File: src/rtl/instruction_decoder.sv
// instruction_decoder: turns a stream of ASCII light-grid puzzle lines into packed instruction words.
// Define INSTRUCTION_DECODER_STATS_EN to enable the saturating instr_count/drop_count counters.
module instruction_decoder #(
  parameter int COORD_WIDTH = 10
) (
  input  logic                     clk,
  input  logic                     reset,
  input  logic                     inbound_valid,
  input  logic [7:0]               inbound_data,
  output logic                     wr_valid,
  output logic [4*COORD_WIDTH+3:0] wr_data,
  output logic                     done,
  output logic                     parse_error,
  output logic [15:0]              instr_count,
  output logic [15:0]              drop_count
);
  localparam int INSTRUCTION_WIDTH = 4*COORD_WIDTH+4;

  typedef enum logic [2:0] {LINE_START, KEYWORD, NUMBER, GAP, FLUSH, DONE} state_t;

  state_t                       state_reg;
  logic [COORD_WIDTH-1:0]       acc_reg;
  logic [COORD_WIDTH-1:0]       field_reg [4];
  logic [2:0]                   idx_reg;
  logic [1:0]                   op_reg;
  logic                         bad_reg;
  logic                         hold_valid_reg;
  // The hold keeps everything but the last flag, which is decided at emission time.
  logic [INSTRUCTION_WIDTH-2:0] hold_reg;

  logic                         is_digit;
  logic                         is_letter;
  logic                         is_nl;
  logic                         is_nul;
  logic                         closing;
  logic                         line_ok;
  logic [1:0]                   letter_op;
  logic [COORD_WIDTH-1:0]       digit_val;
  logic [COORD_WIDTH-1:0]       acc_next;
  logic [3:0]                   fields_total;
  logic [INSTRUCTION_WIDTH-2:0] line_word;

  always_comb begin
    is_digit  = (inbound_data >= 8'h30) && (inbound_data <= 8'h39);
    is_letter = ((inbound_data >= 8'h61) && (inbound_data <= 8'h7A)) ||
                ((inbound_data >= 8'h41) && (inbound_data <= 8'h5A));
    is_nl     = (inbound_data == 8'h0A);
    is_nul    = (inbound_data == 8'h00);
    digit_val = COORD_WIDTH'(inbound_data - 8'h30);
    acc_next  = COORD_WIDTH'(acc_reg * 10 + digit_val);
    case (inbound_data)
      8'h66:   letter_op = 2'b00;
      8'h6E:   letter_op = 2'b01;
      8'h65:   letter_op = 2'b10;
      default: letter_op = 2'b11;
    endcase
    // A number still being accumulated counts as the final field when the line ends.
    closing      = (state_reg == NUMBER);
    fields_total = {1'b0, idx_reg} + {3'b000, closing};
    line_ok      = !bad_reg && (op_reg != 2'b11) && (fields_total == 4'd4);
    line_word    = {1'b1, op_reg, field_reg[0], field_reg[1], field_reg[2],
                    closing ? acc_reg : field_reg[3]};
  end

  always_ff @(posedge clk) begin
    if (reset) begin
      state_reg      <= LINE_START;
      acc_reg        <= '0;
      idx_reg        <= '0;
      op_reg         <= 2'b11;
      bad_reg        <= 1'b0;
      hold_valid_reg <= 1'b0;
      hold_reg       <= '0;
      for (int i = 0; i < 4; i++) field_reg[i] <= '0;
      wr_valid       <= 1'b0;
      wr_data        <= '0;
      done           <= 1'b0;
      parse_error    <= 1'b0;
    end else begin
      wr_valid    <= 1'b0;
      parse_error <= 1'b0;
      if (state_reg == FLUSH) begin
        wr_valid       <= 1'b1;
        wr_data        <= {1'b1, hold_reg};
        hold_valid_reg <= 1'b0;
        done           <= 1'b1;
        state_reg      <= DONE;
      end else if (state_reg != DONE && inbound_valid && inbound_data != 8'h0D) begin
        if (is_nul || (is_nl && state_reg != LINE_START)) begin
          if (line_ok) begin
            hold_reg       <= line_word;
            hold_valid_reg <= 1'b1;
            if (hold_valid_reg) begin
              wr_valid <= 1'b1;
              wr_data  <= {1'b0, hold_reg};
            end
          end else if (state_reg != LINE_START) begin
            parse_error <= 1'b1;
          end
          acc_reg <= '0;
          idx_reg <= '0;
          op_reg  <= 2'b11;
          bad_reg <= 1'b0;
          for (int i = 0; i < 4; i++) field_reg[i] <= '0;
          if (is_nl) begin
            state_reg <= LINE_START;
          end else if (line_ok || hold_valid_reg) begin
            state_reg <= FLUSH;
          end else begin
            state_reg <= DONE;
            done      <= 1'b1;
          end
        end else begin
          case (state_reg)
            LINE_START: if (is_letter) begin
              op_reg    <= letter_op;
              state_reg <= KEYWORD;
            end
            KEYWORD: if (is_digit) begin
              acc_reg   <= digit_val;
              state_reg <= NUMBER;
            end else if (is_letter) begin
              op_reg <= letter_op;
            end
            NUMBER: if (is_digit) begin
              acc_reg <= acc_next;
            end else begin
              if (idx_reg < 3'd4) begin
                field_reg[idx_reg[1:0]] <= acc_reg;
                idx_reg                 <= idx_reg + 3'd1;
              end else begin
                bad_reg <= 1'b1;
              end
              state_reg <= GAP;
            end
            GAP: if (is_digit) begin
              acc_reg   <= digit_val;
              state_reg <= NUMBER;
            end
            default: ;
          endcase
        end
      end
    end
  end

`ifdef INSTRUCTION_DECODER_STATS_EN
  always_ff @(posedge clk) begin
    if (reset) begin
      instr_count <= '0;
      drop_count  <= '0;
    end else begin
      if (wr_valid && instr_count != 16'hFFFF) instr_count <= instr_count + 16'd1;
      if (parse_error && drop_count != 16'hFFFF) drop_count <= drop_count + 16'd1;
    end
  end
`else
  assign instr_count = '0;
  assign drop_count  = '0;
`endif

endmodule

File: config.mk
export PLATFORM = asap7
export DESIGN_NAME = instruction_decoder
export DESIGN_NICKNAME = d
export VERILOG_FILES = /design/src/rtl/instruction_decoder.sv
export SDC_FILE = /design/constraint.sdc
export NUM_CORES = 1
export LEC_CHECK = 0
export ABC_AREA = 1
export BUFFER_PORTS_ARGS = -buffer_cell BUFx2_ASAP7_75t_R
export CAP_MARGIN = 20
export CORE_UTILIZATION = 55
export CORNER = BC
export DETAILED_ROUTE_END_ITERATION = 10
export GPL_TIMING_DRIVEN = 0
export PLACE_DENSITY_LB_ADDON = 0.08
export SYNTH_ARGS = -nofsm -noshare
export SYNTH_HDL_FRONTEND = slang
export SYNTH_SLANG_ARGS = --single-unit
File: constraint.sdc
# times in ps, capacitances in fF
create_clock -name clk -period 850 [get_ports clk]
set_clock_uncertainty 10 [all_clocks]
set_input_delay 42.5 -clock clk [delete_from_list [all_inputs] [get_ports clk]]
set_output_delay 42.5 -clock clk [all_outputs]
set_load 2 [all_outputs]
==> impl_metrics.tcl, run 1 <==
set metrics [dict create \
    status "finished, final reports clean" \
    io_buffer_count 55 \
    core_area_um2 198 \
    drt-initial-drc-count 143 \
    startpoint_type "flip-flop" \
    die_y_um 16.2 \
    first_pass_iters 3 \
    worstSetupPathType "flip-flop to flip-flop" \
    rows 52 \
    fin_crit_ps 398 \
    p_per_area_nw_per_um2 5660 \
    area_growth_pct 13.3 \
    cts_tree "done" \
    via_per_inst 6.20 \
    cp.arrival_ps 443 \
    synth_cell_types 35 \
    overflow 0 \
    min_path_type "input pin to flip-flop" \
    layout-drive-gt1-share_pct 29.3 \
    largest_reg_flops 44 \
    clk_latency_ps 62 \
    numCtsBuffers 17 \
    hold_ws_ps 5.60 \
    cts.htree.levels 4 \
    wl_m2_um 782 \
    cts_num_sinks 150 \
    dp_hpwl_um 1440 \
    antenna_left 0 \
    m4_length_um 114 \
    grt_pass1_wl_um 3010 \
    drc 0 \
    vias 6846 \
    fin_util_pct 63.3 \
    yosysWarnings 2 \
    maxCapViolCount 0 \
    syn_inst 881 \
    p_leak_nw 78.8 \
    routedWlPerCell_um 1.66 \
    initial_core_util_pct 55.8 \
    num-fill-cells 1147 \
    fmax_mhz 2510 \
    vdd_drop_max_v 0.00185 \
    period_share_pct 46.8 \
    critical_path.max_fanout 10 \
    drv_slew 0 \
    synth_top_area_share_pct 39.6 \
    layout.nets 1005 \
    grt_max_degree 17 \
    ios 90 \
    clock-root-buffer "BUFx4" \
    setup_violations 0 \
    cts-resized-gates 0 \
    grt_usage_pct 8.75 \
    synthesis.area_um2 110 \
    syn_area_per_cell_um2 0.125 \
    die_x_um 16.2 \
    rsz0062_at_grt "false" \
    diodes 0 \
    tightest_slew_ps 69.1 \
    power_mw 0.708 \
    postPlaceCellArea_um2 119 \
    synth_seq_cells 150 \
    path_clk_slew_ps 13 \
    clockBufferDepth 2 \
    ys_seq_area_share_pct 39.6 \
    hold_violations 0 \
    grt_pass1_vias 6452 \
    die_area_um2 262 \
    yosysTopAreaCell "DFFHQNx1" \
    endpoint_kind "flip-flop" \
    max-slew-margin-rel_pct 78.4 \
    wirelength_um 1830 \
    synth_area_leaders "DFFHQNx1 40%, NOR2x1 7.0%, OAI21x1 6.9%" \
    place_congestion 0.568 \
    crit_required_ps 895 \
    design_area_um2 125 \
    setup_tns_ps 0 \
    dr_wl_m3_um 886 \
]
[power by group]
| group | switching [mW] | internal [mW] |
|---|---|---|
| Clock | 0.122 | 0.164 |
| Combinational | 0.0846 | 0.0561 |
| Sequential | 0.00495 | 0.277 |
[layout by cell type, fill, tap and decap left out, types with 3 or more instances in the layout]
cell type	count
BUFx12f	3
INVx5	6
AND3x1	13
AND4x1	3
OAI21x1	65
NAND2x1	27
DFFHQNx1	150
NAND2x2	5
OR4x1	6
OA21x2	28
NAND3x1	3
BUFx2	122
FAx1	7
BUFx10	16
TIELOx1	32
OAI22x1	41
OR2x2	4
AND2x2	55
AOI21x1	59
OA211x2	3
INVx1	148
XOR2x2	16
AO21x1	62
BUFx3	12
NOR2x1	88
[worst max-delay path: stages (launching register included)]
cell,delay [ps]
DFFHQNx1,48
BUFx2,37
NOR2x1,16
FAx1,37
INVx1,13
NAND2x1,20
FAx1,64
INVx1,24
FAx1,19
INVx1,13
FAx1,33
NOR2x1,12
AO21x1,18
NOR2x1,8
OA21x2,17
[final cells by class]
type	instances	area [µm²]	area share, %
Sequential cell	150	43.7	34.9
Clock buffer	21	4.59	3.67
Multi-Input combinational cell	494	52.9	42.2
Tap cell	104	3.03	2.42
Clock inverter	11	1.65	1.32
Tie cell	32	1.40	1.12
Buffer	85	7.16	5.72
Timing Repair Buffer	56	4.08	3.26
Inverter	151	6.66	5.32
[final timing paths]
| path | cells past startpoint | end | start | slack (ps) |
|---|---|---|---|---|
| setup / recovery | 14 | acc_reg[7] | acc_reg[2] | 452 |
| hold / removal | 4 | state_reg[1] | reset | 6 |
| setup reg to reg | 14 | acc_reg[7] | acc_reg[2] | 452 |
| hold reg to reg | 1 | field_reg[2][4] | field_reg[2][4] | 24 |
[Yosys cell counts (all sizes together)]
master    n
AND5      1
FA        7
XOR2     16
OA211     3
NOR2     90
AO21     62
OAI21    65
TIELO     1
DFFHQN  150
BUF      85
INV     151
NAND3     3
XNOR2     2
MAJ       1
OR4       6
AND2     56
AO22      1
OA21     28
AOI211    1
OAI22    41
AND4      3
OR2       4
NAND2    32
AOI21    59
AND3     13
[through the flow]
step | std cells | setup WS, ps
3_3_place_gp | 1071 | 446
5_1_grt | 1104 | 429
4_1_cts | 1104 | 449
3_5_place_dp | 1071 | 445
2_1_floorplan | 912 | 477
6_report | 1104 | 452
[what timing repair did]
action,CTS,global route
endpoints found under the hold margin,1,0
setup buffers,0,0
hold buffers,1,0
endpoints found under the setup margin,0,0
[metal layers]
layer	GRT usage (%)	up-vias	share of wire [%]
M6	0	0	0
M4	2.60	65	6.2
M1	-	2927	-
M7	0	-	0
M3	17.8	228	48
M2	20.1	3626	43
M5	2.14	0	2.8
[logic make-up (layout without fill, tap and decap cells)]
kind of cell               Yosys count  after routing  share of synthesized area, %
xor gates and xnor gates            18             18                          2.61
other                                1             32                        0.0396
buffers and inverters              236            324                          12.5
and+or+nand+nor                    208            208                          17.2
DFF                                150            150                          39.6
AOI/OAI and AO/OA                  260            260                          26.6
adders and majority gates            8              8                          1.41
Power figures use the tool's default switching activity.
==> inputs of run 2 (changes only) <==
Settings changed: ABC_AREA 1 to 0.
Clock period 850 ps to 380 ps, I/O delays scaled along.
==> run 2 against run 1 <==
Compared with the run above: cell count is 7.5% lower; synthesized cell count down 11%; core utilization grew 1.4 points; highest routed layer unchanged; die area down 4.9%; sequential share of layout area increased by 1.6 points; sequential power increased by 110%; count of clock-buffer cells in the layout increased by 2.
==> impl_metrics.tcl, run 2 <==
set metrics [dict create \
    die_y_um 15.8 \
    critical_path.max_fanout 6 \
    ios 90 \
    hold_ws_ps 2.65 \
    power_mw 1.28 \
    syn_area_per_cell_um2 0.133 \
    place_congestion 0.565 \
    synth_cell_types 39 \
    cts_num_sinks 150 \
    reg2reg_from "acc_reg[1]" \
    p_leak_nw 82.6 \
    grt_max_degree 17 \
    path_delay_family "adder cells" \
    synthesis.area_um2 104 \
    synthTopCellsByCount "150 x DFFHQNx1, 107 x INVx1, 99 x NAND2x1, 99 x OA211x2, 79 x BUFx2" \
    drc 0 \
    numCtsBuffers 17 \
    layout.nets 926 \
    diodes 0 \
    vias 6931 \
    layout.cells.non_filler 1021 \
    multi_input_area_um2 48.7 \
    dp_cells 968 \
    vdd_drop_max_v 0.00380 \
    cp.arrival_ps 416 \
    critPathBufInv 5 \
    drt-initial-drc-count 189 \
    grt_pass1_wl_um 3190 \
    num-fill-cells 975 \
    final_cell_mix "150 x DFFHQNx1, 143 x BUFx2, 107 x INVx1" \
    drv_slew 0 \
    cts_tree "done" \
    path_clk_slew_ps 12 \
    ys.flop_type "DFFHQNx1" \
    via_per_inst 6.79 \
    layout_commonest_cell "DFFHQNx1" \
    fin_ws_ps 11.4 \
    rr_worst_depth 16 \
    syn_inst 783 \
    layout-drive-gt1-share_pct 40.1 \
    first_pass_iters 4 \
    rsz0062_at_grt "false" \
    crit_required_ps 428 \
    period_share_pct 97.0 \
    slowest_stage "DFFHQNx1" \
    dp_hpwl_um 1500 \
    endpoint_kind "flip-flop" \
    holdPathEnd "acc_reg[0]" \
    p_per_area_nw_per_um2 10700 \
    area_growth_pct 14.8 \
    status "finished, final reports clean" \
    synth_seq_cells 150 \
    wirelength_um 2020 \
    hold_violations 0 \
    ff_latch_area_um2 43.7 \
    max-slew-margin-rel_pct 80.9 \
    cts.htree.levels 4 \
    die_area_um2 249 \
    min_path_cells 4 \
    yosysWarnings 2 \
    grt_pass1_vias 6487 \
    tightest_slew_ps 61.1 \
    min_from "inbound_data[0]" \
    synthMostInstantiatedCell "DFFHQNx1" \
    clk_latency_ps 63 \
    initial_core_util_pct 56.3 \
    yosysTopAreaCell "DFFHQNx1" \
    reg2reg_slack_ps 11 \
    routedWlPerCell_um 1.98 \
    core_area_um2 185 \
    min_path_type "input pin to flip-flop" \
    io_buffer_count 54 \
    clock-root-buffer "BUFx4" \
    synth_top_area_share_pct 41.9 \
    overflow 0 \
    grt_usage_pct 10.0 \
    rows 50 \
    startpoint_type "flip-flop" \
    largest_reg_flops 44 \
    crit_chain "BUFx3, INVx1, FAx1, BUFx3, NAND2x1, OA211x2, NOR2x1, FAx1, INVx1, FAx1, INVx1, FAx1, AO21x1, AND3x1, XNOR2x2, AO32x1" \
    antenna_left 0 \
    rr_endpoint "acc_reg[8]" \
    fmax_mhz 2710 \
    synth_area_leaders "DFFHQNx1 42%, OA211x2 11%, NAND2x1 8.3%" \
    dp_slack_ps -40.8 \
    clockBufferDepth 2 \
    setup_violations 0 \
    fin_crit_ps 369 \
    die_x_um 15.8 \
    ys_seq_area_share_pct 41.9 \
    critical_path.most_common_cell "FAx1" \
    maxCapViolCount 0 \
    worstSetupPathType "flip-flop to flip-flop" \
    synthArstFlopShare_pct 0 \
    slowest_delay_ps 40 \
]
[run 2: changes by cell type after synthesis, sizes merged, moves of 10 or more]
cell,change
AND2,-44
AO21,-39
AOI21,-47
AOI211,+10
INV,-44
NAND2,+71
NOR2,-80
OA21,-19
OA211,+96
OAI21,-60
OR2,+16
OR3,+14
XNOR2,+15
XOR2,-14
[run 2: layout make-up]
class,count,share of cell area (%)
tie cells,32,1.17
repair buffers,75,4.66
well taps,100,2.43
multi-input cells,433,40.7
inverters,107,3.91
flip-flops and latches,150,36.5
clock buffers,23,3.92
clock inverters,9,0.609
plain buffers,92,6.10
[run 2: metrics by stage]
step / utilization, % / cell area [µm²] / setup TNS [ps]
2_1_floorplan: - / 106 / 0
3_3_place_gp: 60.8 / 113 / -44.4
3_5_place_dp: 60.8 / 113 / -62.4
4_1_cts: 64.3 / 119 / 0
5_1_grt: 64.7 / 120 / 0
6_report: 64.7 / 120 / 0
[run 2: kinds of logic (layout without fill, tap and decap cells)]
family	count (synthesis)	in the layout	synth area share [%]
xor+xnor	19	19	2.92
other cells	1	32	0.0419
fa+ha+maj	8	8	1.50
simple gates	199	199	17.9
flops	150	150	41.9
buf+inv	199	306	11.3
compound gates	207	207	24.4
[run 2: where the power goes]
part	internal, mW	total (mW)	switching [mW]
logic	0.0340	0.0835	0.0495
clock network	0.359	0.598	0.239
registers	0.598	0.598	0.000449
[run 2: timing repair]
item | in CTS | in global routing
hold buffers | 13 | 0
setup buffers | 2 | 6
resized for setup | 3 | 4
setup endpoints to repair | 2 | 1
hold endpoints to repair | 15 | 0
pin swaps | 1 | 2
[run 2: worst max path at each step]
stage	cells after the start	startpoint	end	slack, ps
final	16	acc_reg[1]	acc_reg[8]	11
after floorplan	15	acc_reg[3]	acc_reg[8]	0.9
after global routing	16	acc_reg[1]	acc_reg[8]	0.3
after global placement	15	acc_reg[3]	acc_reg[8]	-32
after detailed placement	15	acc_reg[3]	acc_reg[8]	-41
after CTS	16	acc_reg[2]	acc_reg[8]	1
[run 2: worst register-to-register path, stage by stage (launching register included)]
cell and delay, ps:
DFFHQNx1 40, BUFx3 23, INVx1 15, FAx1 40, BUFx3 19, NAND2x1 10
OA211x2 24, NOR2x1 14, FAx1 19, INVx1 12, FAx1 18, INVx1 14
FAx1 26, AO21x1 17, AND3x1 19, XNOR2x2 25, AO32x1 21
[run 2: layer usage]
metal | up-vias | track usage (%) | wire length, µm
M3 | 298 | 20.5 | 1010
M5 | 0 | 2.78 | 46
M6 | 0 | 0 | 0
M7 | - | 0 | 0
M2 | 3759 | 22.5 | 803
M1 | 2814 | - | -
M4 | 60 | 3.07 | 155
==> inputs of run 3 (changes only) <==
Settings changed: BUFFER_PORTS_ARGS -buffer_cell BUFx2_ASAP7_75t_R to not set, CAP_MARGIN 20 to not set, DONT_BUFFER_PORTS set to 1.
==> run 3 against run 2 <==
Compared with the run above: sequential share of layout area rose by 0.64 points; count of clock-buffer cells in the layout increased by 4; non-clock buffer count decreased by 33; design area shrank 1.7%; maximum frequency is 0.47% higher; combinational power fell by 0.6%; clock power rose by 4.8%.
==> impl_metrics.tcl, run 3 (synthesized netlist as in run 2, its figures left out) <==
set metrics [dict create \
    design_area_um2 118 \
    startpoint_type "flip-flop" \
    clockBufferDepth 2 \
    cts.htree.levels 4 \
    layout.cells.non_filler 986 \
    rsz0062_at_grt "false" \
    layout_commonest_cell "DFFHQNx1" \
    hold_ws_ps 2.41 \
    fmax_mhz 2730 \
    hold_violations 0 \
    clk_latency_ps 62 \
    cts_num_sinks 150 \
    dp_hpwl_um 1500 \
    io_buffer_count 0 \
    grt_max_degree 17 \
    p_leak_nw 81.4 \
    min_path_type "input pin to flip-flop" \
    endpoint_kind "flip-flop" \
    die_area_um2 249 \
    postPlaceCellArea_um2 109 \
    wirelength_um 2050 \
    fin_crit_ps 367 \
    setup_violations 0 \
    status "finished, final reports clean" \
    tightest_slew_ps 59.4 \
    fin_util_pct 63.6 \
    rows 50 \
    layout-drive-gt1-share_pct 37.7 \
    initial_core_util_pct 56.3 \
    routedWlPerCell_um 2.07 \
    drt-initial-drc-count 153 \
    reg2reg_slack_ps 13 \
    final_cell_mix "150 x DFFHQNx1, 107 x INVx1, 106 x BUFx2" \
    reg2reg_from "acc_reg[1]" \
    core_area_um2 185 \
    grt_pass1_wl_um 3200 \
    worstSetupPathType "flip-flop to flip-flop" \
    power_mw 1.31 \
    path_clk_slew_ps 12 \
    drv_slew 0 \
    max-slew-margin-rel_pct 81.4 \
    clock-root-buffer "BUFx4" \
    place_congestion 0.566 \
    fin_ws_ps 13.1 \
    rr_worst_depth 16 \
    maxCapViolCount 0 \
    layout.nets 893 \
    antenna_left 0 \
    cts_tree "done" \
    cp.arrival_ps 413 \
    vias 6962 \
    diodes 0 \
    p_per_area_nw_per_um2 11100 \
    area_growth_pct 12.8 \
    critical_path.max_fanout 6 \
    crit_required_ps 426 \
    vdd_drop_max_v 0.00380 \
    overflow 0 \
    setup_tns_ps 0 \
    holdPathEnd "op_reg[1]" \
    ios 90 \
    rr_endpoint "acc_reg[8]" \
    period_share_pct 96.5 \
    largest_reg_flops 44 \
    min_path_cells 5 \
    die_x_um 15.8 \
    die_y_um 15.8 \
    grt_usage_pct 10.1 \
    grt_pass1_vias 6436 \
    drc 0 \
    min_from "inbound_data[7]" \
    num-fill-cells 973 \
    numCtsBuffers 17 \
    first_pass_iters 4 \
    dp_slack_ps -38.1 \
    dp_cells 914 \
    via_per_inst 7.06 \
]
[run 3: area by class of cell]
class                      instances  area, µm²  share of cell area [%]
clock buffer                      27       5.39                    4.58
sequential                       150       43.7                    37.2
inverter                         107       4.68                    3.98
clock inverter                     3      0.277                   0.235
buffer                            92       7.30                    6.21
tie                               32       1.40                    1.19
tap                              100       2.92                    2.48
multi-input combinational        433       48.7                    41.4
timing repair buffer              42       3.27                    2.78
[run 3: repair_timing]
item / CTS / global route
gates cloned: 0 / 0
setup endpoints to repair: 2 / 1
hold buffers: 28 / 0
endpoints found under the hold margin: 29 / 0
gates resized for setup: 2 / 6
setup buffers: 3 / 11
pin swaps: 1 / 2
[run 3: worst max-delay path: stages (launching register included)]
cell	delay [ps]
DFFHQNx1	39
BUFx3	22
INVx1	14
FAx1	39
BUFx3	19
NAND2x1	9
OA211x2	24
NOR2x1	14
FAx1	18
INVx1	12
FAx1	17
INVx1	13
FAx1	25
AO21x1	18
AND3x1	19
XNOR2x2	25
AO32x1	21
[run 3: layer usage]
metal  track usage [%]  routed length [µm]
M2                22.8                 810
M3                21.2                1020
M5                2.20                  37
M4                2.85                 180
M6                   0                   0
M7                   0                   0
[run 3: how the worst max path moves through the flow]
stage | startpoint | endpoint | slack [ps] | cells past startpoint
final | acc_reg[1] | acc_reg[8] | 13 | 16
after global routing | acc_reg[0] | acc_reg[8] | 0.3 | 16
after CTS | acc_reg[1] | acc_reg[8] | 1 | 16
after detailed placement | acc_reg[3] | acc_reg[8] | -38 | 15
after global placement | acc_reg[3] | acc_reg[8] | -33 | 15
after floorplan | acc_reg[3] | acc_reg[8] | 0.9 | 15
[run 3: report_power, final]
group          switching (mW)  leakage (nW)  total (mW)  internal (mW)
Combinational          0.0488          51.4      0.0830         0.0341
Sequential           0.000468          24.7       0.598          0.598
Clock                   0.229          5.32       0.627          0.399
Total                   0.278          81.4        1.31           1.03
